--- src/rtl/pldata_capture_mux.sv ---
// ============================================================================
// pldata_capture_mux : multi-source PL capture path with lane swap, ring BRAM
// addressing, per-frame done pulse and sticky interrupt.   Rev 1.0
// ============================================================================
`default_nettype none

module pldata_capture_mux #(
  parameter int                NUM_SRC     = 4,
  parameter int                SEL_W       = 2,
  parameter int                DATA_W      = 32,
  parameter int                ADDR_W      = 32,
  parameter int                LEN_W       = 16,
  parameter int                DEPTH_WORDS = 1024,
  parameter logic [ADDR_W-1:0] BASE_ADDR   = '0
) (
  input  logic                      clk,
  input  logic                      rst_n,
  input  logic [NUM_SRC*DATA_W-1:0] src_data_in,
  input  logic [NUM_SRC-1:0]        src_valid_in,
  input  logic [SEL_W-1:0]          src_sel_in,
  input  logic [1:0]                swap_mode_in,
  input  logic                      ring_mode_in,
  input  logic [LEN_W-1:0]          frame_len_in,
  input  logic                      start_in,
  input  logic                      stop_in,
  input  logic                      intr_clr_in,
  output logic                      ram_wr_o,
  output logic [ADDR_W-1:0]         ram_addr_o,
  output logic [DATA_W-1:0]         ram_din_o,
  output logic                      busy_o,
  output logic                      done_o,
  output logic                      intr_o,
  output logic [LEN_W-1:0]          word_cnt_o,
  output logic [LEN_W-1:0]          frame_cnt_o,
  output logic                      err_o
);

  localparam int IDX_W = $clog2(DEPTH_WORDS);
  localparam int NB    = DATA_W / 8;
  localparam int NL    = DATA_W / 16;

  typedef enum logic [1:0] {ST_IDLE = 2'd0, ST_CAPTURE = 2'd1, ST_DONE = 2'd2} state_t;

  state_t            state_q, state_d;
  logic [SEL_W-1:0]  sel_q, sel_d;
  logic [1:0]        swap_q, swap_d;
  logic              ring_q, ring_d;
  logic [LEN_W-1:0]  len_q, len_d;
  logic [IDX_W-1:0]  idx_q, idx_d;
  logic [LEN_W-1:0]  word_cnt_q, word_cnt_d;
  logic [LEN_W-1:0]  frame_cnt_q, frame_cnt_d;
  logic              ram_wr_q, ram_wr_d;
  logic [ADDR_W-1:0] ram_addr_q, ram_addr_d;
  logic [DATA_W-1:0] ram_din_q, ram_din_d;
  logic              done_q, done_d;
  logic              intr_q, intr_d;
  logic              err_q, err_d;

  logic              w_sel_vld;
  logic [DATA_W-1:0] w_sel_dat;
  logic              w_start_ok;
  logic              w_intr_set;
  logic [LEN_W-1:0]  w_cnt_inc;

  function automatic logic [DATA_W-1:0] swap_lanes(input logic [DATA_W-1:0] d,
                                                   input logic [1:0]        m);
    logic [DATA_W-1:0] r;
    r = d;
    case (m)
      2'd1: for (int l = 0; l < NL; l++) begin
              r[16*l +: 8]   = d[16*l+8 +: 8];
              r[16*l+8 +: 8] = d[16*l +: 8];
            end
      2'd2: for (int b = 0; b < NB; b++) r[8*b +: 8] = d[8*(NB-1-b) +: 8];
      2'd3: for (int l = 0; l < NL; l++) r[16*l +: 16] = d[16*(NL-1-l) +: 16];
      default: r = d;
    endcase
    return r;
  endfunction

  always_comb begin
    w_sel_vld = 1'b0;
    w_sel_dat = '0;
    for (int k = 0; k < NUM_SRC; k++) begin
      if (sel_q == SEL_W'(k)) begin
        w_sel_vld = src_valid_in[k];
        w_sel_dat = src_data_in[k*DATA_W +: DATA_W];
      end
    end
  end

  assign w_start_ok = (frame_len_in != '0) && (32'(src_sel_in) < NUM_SRC);
  assign w_cnt_inc  = word_cnt_q + 1'b1;

  always_comb begin
    state_d     = state_q;
    sel_d       = sel_q;
    swap_d      = swap_q;
    ring_d      = ring_q;
    len_d       = len_q;
    idx_d       = idx_q;
    word_cnt_d  = word_cnt_q;
    frame_cnt_d = frame_cnt_q;
    ram_wr_d    = 1'b0;
    ram_addr_d  = ram_addr_q;
    ram_din_d   = ram_din_q;
    done_d      = 1'b0;
    err_d       = err_q;
    w_intr_set  = 1'b0;

    case (state_q)
      ST_IDLE: begin
        if (start_in && !stop_in) begin
          if (w_start_ok) begin
            state_d     = ST_CAPTURE;
            sel_d       = src_sel_in;
            swap_d      = swap_mode_in;
            ring_d      = ring_mode_in;
            len_d       = frame_len_in;
            idx_d       = '0;
            word_cnt_d  = '0;
            frame_cnt_d = '0;
            err_d       = 1'b0;
          end else begin
            err_d = 1'b1;
          end
        end
      end
      ST_CAPTURE: begin
        if (w_sel_vld) begin
          ram_wr_d   = 1'b1;
          ram_addr_d = BASE_ADDR + (ADDR_W'(idx_q) << 2);
          ram_din_d  = swap_lanes(w_sel_dat, swap_q);
          idx_d      = idx_q + 1'b1;
          word_cnt_d = w_cnt_inc;
          if (w_cnt_inc == len_q) begin
            // Ring frames close on the last word itself; one-shot goes via DONE.
            if (ring_q) begin
              word_cnt_d  = '0;
              done_d      = 1'b1;
              w_intr_set  = 1'b1;
              frame_cnt_d = frame_cnt_q + 1'b1;
            end else begin
              state_d = ST_DONE;
            end
          end
        end
        if (stop_in) state_d = ST_DONE;
      end
      ST_DONE: begin
        done_d      = 1'b1;
        w_intr_set  = 1'b1;
        frame_cnt_d = frame_cnt_q + 1'b1;
        state_d     = ST_IDLE;
      end
      default: state_d = ST_IDLE;
    endcase

    intr_d = w_intr_set ? 1'b1 : (intr_clr_in ? 1'b0 : intr_q);
  end

  always_ff @(posedge clk) begin
    if (!rst_n) begin
      state_q     <= ST_IDLE;
      sel_q       <= '0;
      swap_q      <= '0;
      ring_q      <= 1'b0;
      len_q       <= '0;
      idx_q       <= '0;
      word_cnt_q  <= '0;
      frame_cnt_q <= '0;
      ram_wr_q    <= 1'b0;
      ram_addr_q  <= '0;
      ram_din_q   <= '0;
      done_q      <= 1'b0;
      intr_q      <= 1'b0;
      err_q       <= 1'b0;
    end else begin
      state_q     <= state_d;
      sel_q       <= sel_d;
      swap_q      <= swap_d;
      ring_q      <= ring_d;
      len_q       <= len_d;
      idx_q       <= idx_d;
      word_cnt_q  <= word_cnt_d;
      frame_cnt_q <= frame_cnt_d;
      ram_wr_q    <= ram_wr_d;
      ram_addr_q  <= ram_addr_d;
      ram_din_q   <= ram_din_d;
      done_q      <= done_d;
      intr_q      <= intr_d;
      err_q       <= err_d;
    end
  end

  assign ram_wr_o    = ram_wr_q;
  assign ram_addr_o  = ram_addr_q;
  assign ram_din_o   = ram_din_q;
  assign busy_o      = (state_q != ST_IDLE);
  assign done_o      = done_q;
  assign intr_o      = intr_q;
  assign word_cnt_o  = word_cnt_q;
  assign frame_cnt_o = frame_cnt_q;
  assign err_o       = err_q;

endmodule

`default_nettype wire

--- config.mk ---
export PLATFORM = asap7
export DESIGN_NAME = pldata_capture_mux
export DESIGN_NICKNAME = d
export VERILOG_FILES = /design/src/rtl/pldata_capture_mux.sv
export SDC_FILE = /design/constraint.sdc
export NUM_CORES = 1
export LEC_CHECK = 0
export BUFFER_PORTS_ARGS = -buffer_cell BUFx2_ASAP7_75t_R
export CAP_MARGIN = 20
export CORE_MARGIN = 1
export CORE_UTILIZATION = 35
export CORNER = BC
export DETAILED_ROUTE_END_ITERATION = 10
export GPL_ROUTABILITY_DRIVEN = 0
export MAX_ROUTING_LAYER = M5
export PLACE_DENSITY = 0.56
export SLEW_MARGIN = 20
export SYNTH_ARGS = -nofsm -noshare
export SYNTH_HDL_FRONTEND = slang
export SYNTH_SLANG_ARGS = --single-unit
--- constraint.sdc ---
# times in ps, capacitances in fF
create_clock -name clk -period 959 [get_ports clk]
set_clock_uncertainty 5 [all_clocks]
set_input_delay 191.8 -clock clk [delete_from_list [all_inputs] [get_ports clk]]
set_output_delay 191.8 -clock clk [all_outputs]
set_load 10 [all_outputs]
==> flow_summary.toml, run 1 <==
[pwr]
p_per_area_nw_per_um2 = 3382
peakVddDrop_v = 0.001016
leakage_uw = 0.08506

[clock_network]
cts_made_buffers = 9
tritoncts = "done"
cts.sinks = 111
cts_buffer_depth = 2
postCtsHoldBufs = 0
htree_levels = 3
cts_resized = 0
cts_setup_buffers = 0
clkLatencyLatePin_ps = 53
clkTransAtPathRegs_ps = 25
cts_root_buf = "BUFx4"

[sta]
tns_ps = 0
relSlewSlack_pct = 25.43
fmax_mhz = 1979
setup_viol = 0
hold_viol_final = 0
slew_violations = 0
worst_pin_slew_ps = 238.6
rsz0062_at_grt = "no"
fin_crit_sh_pct = 52.68
layout_min_cycle_time_ps = 505.2

[yosys]
syn_area_um2 = 112.9
yosysTopAreaCell = "DFFHQNx1"
async_flop_share_pct = 0
synth_top_flop_cell = "DFFHQNx1"
yosysMostFrequentCell = "INVx1"
synthTopCellsByArea = "DFFHQNx1 (29%), OA211x2 (12%), NAND2x1 (7.5%)"
ys_types = 36
syn_avg_cell_area_um2 = 0.1125
postSynthCellCount = 1004
yosys_warnings = 1
synth_common_cells = "INVx1 (148), OA211x2 (112), DFFHQNx1 (111)"
yosys.area.top_type_share_pct = 28.67
synth-seq-cells = 111
seq_area_frac_synth_pct = 28.67

[setup_path]
crit_slowest_cell = "DFFHQNx1"
reg2reg_depth = 9
r2r_end = "frame_cnt_o[15]"
worstSetupPathType = "reg2reg"
cp_max_fo = 39
slowest_delay_ps = 104
arrival_ps = 544
path_cells = "INVx1, OA211x2, NOR3x1, BUFx3, AOI211x1, AO211x2, OA21x2, OR5x1, NAND2x1"
ff2ff_setup_slack_ps = 454
endpoint = "frame_cnt_o[15]"
startpoint_type = "flip-flop"
r2r-start = "sel_q[1]"
end_kind = "flip-flop"
crit_start = "sel_q[1]"
cp_data_required_time_ps = 998

[floorplan]
die_w_um = 19.96
io-pin-count = 259
fp.coreArea_um2 = 319.5
row_count = 66
die_height_um = 19.96
dieArea_um2 = 398.4
start_util_pct = 35.34

[global_routing]
use_m3_pct = 15.57
gr-usage-m4_pct = 4.237
grt_pass1_wl_mm = 4.395
grt_pass1_vias = 8316
grt_usage_pct = 11.07
grt_overflow = 0
globalRoutem2Util_pct = 19.81
grt_max_degree = 78
grt.busiest_layer = "M2"

[drt]
wl_mm = 2.889
wl_per_cell_um = 2.182
drt-pass1-iter-count = 4
route.vias.total = 9158
drt-vias-per-instance = 6.917
drc = 0
drt.antenna.violating_nets = 0
drt_iter0_drc = 245

[job]
maxCapViolations = 0

[finish]
final_area_um2 = 131.3
area_growth_pct = 16.32
antenna_cells = 0
layout-drive-gt1-share_pct = 42.87
nets = 1345
nFillCells = 1750

[place]
placed_cell_area_um2 = 128.5
dpl.hpwl_mm = 2.233
portBuffers = 236

[worst_hold_path]
hold_class = "reg2reg"
min_path_cells = 1

[outcome]
status = "complete, no violations"
==> worst min-delay path by stage <==
stage / slack, ps / endpoint / from
detailed placement: 36 / ram_din_o[5] / ram_din_o[5]
global route: 39 / ram_din_o[5] / ram_din_o[5]
global placement: 36 / ram_din_o[5] / ram_din_o[5]
CTS: 37 / ram_din_o[5] / ram_din_o[5]
floorplan: 34 / ram_din_o[1] / ram_din_o[1]
finish: 37 / ram_din_o[5] / ram_din_o[5]
==> state kept, by name, indices dropped and copies added, names as in the netlist <==
signal and flops:
done_o 1, err_o 1, frame_cnt_o 16, idx_q 10, intr_o 1, len_q 16
ram_addr_o 10, ram_din_o 32, ram_wr_o 1, ring_q 1, sel_q 2, state_q 2
swap_q 2, word_cnt_o 16
==> cell families (layout without fill, tap and decap cells) <==
group	count (synthesis)	count (layout)	share of synthesized area [%]
AO/OA/AOI/OAI	325	325	31.50
XOR/XNOR	26	26	3.732
buffers and inverters	240	407	11.80
flip-flops	111	111	28.67
other	1	22	0.03874
AND/OR/NAND/NOR	301	301	24.26
==> placed cells by master, fill, tap and decap left out, drive strengths merged, types with 2 or more instances in the layout <==
cell / count
DFFHQN: 111
AO22: 6
OR5: 6
AND2: 22
AO21: 85
AO32: 15
TIELO: 22
AOI21: 5
XOR2: 12
NOR3: 5
OR4: 17
BUF: 254
NAND2: 97
AOI211: 6
OR2: 37
CKINVDC: 2
AND3: 12
OR3: 50
INV: 151
OA21: 51
AND5: 3
OAI21: 39
NOR2: 44
AND4: 7
OA211: 112
OAI22: 2
XNOR2: 14
==> metal layers <==
metal / wire length (um) / vias up
M1: - / 3741
M2: 1224 / 4788
M3: 1257 / 512
M4: 306 / 117
M5: 100 / 0
M6: 0 / 0
M7: 0 / -
==> power breakdown <==
group / total [uW] / switching (uW) / internal (uW)
logic: 144 / 75.9 / 67.8
registers: 191 / 8.63 / 182
clock network: 110 / 66.6 / 43.0
total: 444 / 151 / 293
==> critical path, delay by kind of cell (launching register included) <==
| family | cells | cell delay, ps |
|---|---|---|
| compound gates | 4 | 170 |
| simple gates | 3 | 60 |
| flops | 1 | 104 |
| buf+inv | 2 | 136 |
==> cell type report <==
| cell class | count | area [um^2] | share of cell area, % |
|---|---|---|---|
| tie | 22 | 0.9623 | 0.7327 |
| clock buffer | 11 | 1.429 | 1.088 |
| tap | 132 | 3.849 | 2.931 |
| clock inverter | 5 | 0.9914 | 0.7549 |
| timing repair buffer | 243 | 18.08 | 13.77 |
| inverter | 148 | 6.474 | 4.929 |
| sequential | 111 | 32.38 | 24.66 |
| multi-input combinational | 652 | 67.17 | 51.14 |
==> stage by stage <==
stage	setup WS, ps	total power [uW]	hold slack (ps)	cells	util (%)
after floorplan	551.1	314.0	34.02	1025	-
after global placement	358.6	341.2	35.58	1306	40.22
after detailed placement	354.3	341.6	35.59	1306	40.22
after CTS	415.7	445.4	36.68	1322	40.97
after global routing	425.1	457.1	38.91	1324	41.11
final	453.8	444.2	36.72	1324	41.11
(Power assumes the default switching activity.)
==> run 2: changes to the inputs <==
--- a/config.mk
+++ b/config.mk
@@ -13,7 +13,7 @@
 export DETAILED_ROUTE_END_ITERATION = 10
 export GPL_ROUTABILITY_DRIVEN = 0
 export MAX_ROUTING_LAYER = M5
-export PLACE_DENSITY = 0.56
+export PLACE_DENSITY = 0.58
 export SLEW_MARGIN = 20
 export SYNTH_ARGS = -nofsm -noshare
 export SYNTH_HDL_FRONTEND = slang
==> constraint.sdc (replaced) <==
# times in ps, capacitances in fF
create_clock -name clk -period 450 [get_ports clk]
set_clock_uncertainty 5 [all_clocks]
set_input_delay 90 -clock clk [delete_from_list [all_inputs] [get_ports clk]]
set_output_delay 90 -clock clk [all_outputs]
set_load 10 [all_outputs]
==> run 2 against run 1 <==
- clock-buffer cell count increased by 1
- worst setup slack got worse by 380 ps
- total power increased by 110%
- combinational power increased by 120%
- first-iteration DRC count decreased by 16%
- sequential power increased by 110%
==> flow_summary.toml, run 2 (synthesis gave the netlist of run 1 again) <==
[clock_network]
cts_buffer_depth = 2
cts_setup_buffers = 0
clkLatencyLatePin_ps = 53
cts_resized = 0
htree_levels = 3
postCtsHoldBufs = 0
clkTransAtPathRegs_ps = 25
cts.sinks = 111
tritoncts = "done"
cts_root_buf = "BUFx4"
cts_made_buffers = 9

[drt]
route.vias.total = 9009
drt-pass1-iter-count = 4
drt_iter0_drc = 207
wl_mm = 2.843
drt-vias-per-instance = 6.784
m2Wirelength_mm = 1.166
drt.antenna.violating_nets = 0
dr_wl_m4_um = 327
wl_m3_mm = 1.254
wl_per_cell_um = 2.141
drc = 0

[setup_path]
crit_slowest_cell = "OR5x1"
path_cells = "OR5x1, OR5x1, NOR3x1, XNOR2x2, OR4x1, OR4x2, OA211x2, AO21x1"
cp_data_required_time_ps = 497
end_kind = "flip-flop"
arrival_ps = 421
slowest_delay_ps = 59
worstSetupPathType = "reg2reg"
cp_max_fo = 18
cp_common_cell = "OR5x1"
startpoint_type = "flip-flop"

[sta]
rsz0062_at_grt = "no"
fmax_mhz = 2668
hold_viol_final = 0
slew_violations = 0
tns_ps = 0
fin_crit_sh_pct = 83.28
relSlewSlack_pct = 30.44
layout_min_cycle_time_ps = 374.7
setup_viol = 0
worst_pin_slew_ps = 222.6
whs_ps = 35.80

[finish]
area_growth_pct = 16.22
register_area_um2 = 32.38
multi_input_area_um2 = 67.17
largest_reg_flops = 32
antenna_cells = 0
final_cell_mix = "BUFx2 (236), INVx1 (148), OA211x2 (112)"
postLayoutCoreUtil_pct = 41.07
nets = 1349
layout-drive-gt1-share_pct = 43.06
final_common_cell = "BUFx2"
nFillCells = 1734

[global_routing]
grt_pass1_vias = 8438
grt_overflow = 0
grt_max_degree = 111
grt_pass1_wl_mm = 4.378
grt_usage_pct = 11.03

[job]
maxCapViolations = 0

[outcome]
status = "complete, no violations"

[worst_hold_path]
hold_class = "reg2reg"

[floorplan]
fp.coreArea_um2 = 319.5
start_util_pct = 35.34
row_count = 66
io-pin-count = 259
die_height_um = 19.96
dieArea_um2 = 398.4
die_w_um = 19.96

[place]
dpl.hpwl_mm = 2.207
portBuffers = 236

[pwr]
p_per_area_nw_per_um2 = 7244
peakVddDrop_v = 0.002305
leakage_uw = 0.08530
## run 2: power breakdown
group / switching (uW) / internal, uW / total (uW) / leakage [uW]
combinational: 170 / 142 / 312 / 0.0653
sequential: 10.2 / 388 / 398 / 0.0183
clock: 136 / 105 / 241 / 0.00177
## run 2: worst paths after layout
check	startpoint	slack, ps	end	depth (start not counted)
min	ram_addr_o[2]	36	ram_addr_o[2]	1
max	word_cnt_o[1]	75	word_cnt_o[4]	8
max reg2reg	word_cnt_o[1]	75	word_cnt_o[4]	8
min reg2reg	ram_addr_o[2]	36	ram_addr_o[2]	1
## run 2: cell type report
type	count	area share, %
Clock buffer	12	1.300
Clock inverter	4	0.3000
Inverter	148	4.933
Multi-Input combinational cell	652	51.19
Sequential cell	111	24.68
Tap cell	132	2.933
Tie cell	22	0.7333
Timing Repair Buffer	247	13.93
## run 2: critical path, delay by kind of cell (launching register included)
family	cells	cell delay [ps]
and+or+nand+nor	5	224
DFF	1	56
AOI/OAI and AO/OA	2	56
xor gates and xnor gates	1	29
## run 2: layer usage
metal,up-vias,part of all wire [%],GRT usage (%)
M4,112,12,4.594
M1,3751,-,-
M7,-,0,-
M2,4649,41,19.40
M6,0,0,-
M3,497,44,15.42
M5,0,3.3,2.286
## run 2: per-stage QoR
step | instances | total power (uW) | instance area, um^2 | worst slack (ps)
after CTS | 1328 | 954.3 | 131.2 | 78.34
after global placement | 1312 | 723.8 | 129.1 | 77.75
after global routing | 1328 | 979.0 | 131.2 | 66.34
after detailed placement | 1312 | 725.0 | 129.1 | 74.94
final | 1328 | 950.6 | 131.2 | 75.25
after floorplan | 1025 | 669.0 | 113.8 | 100.2
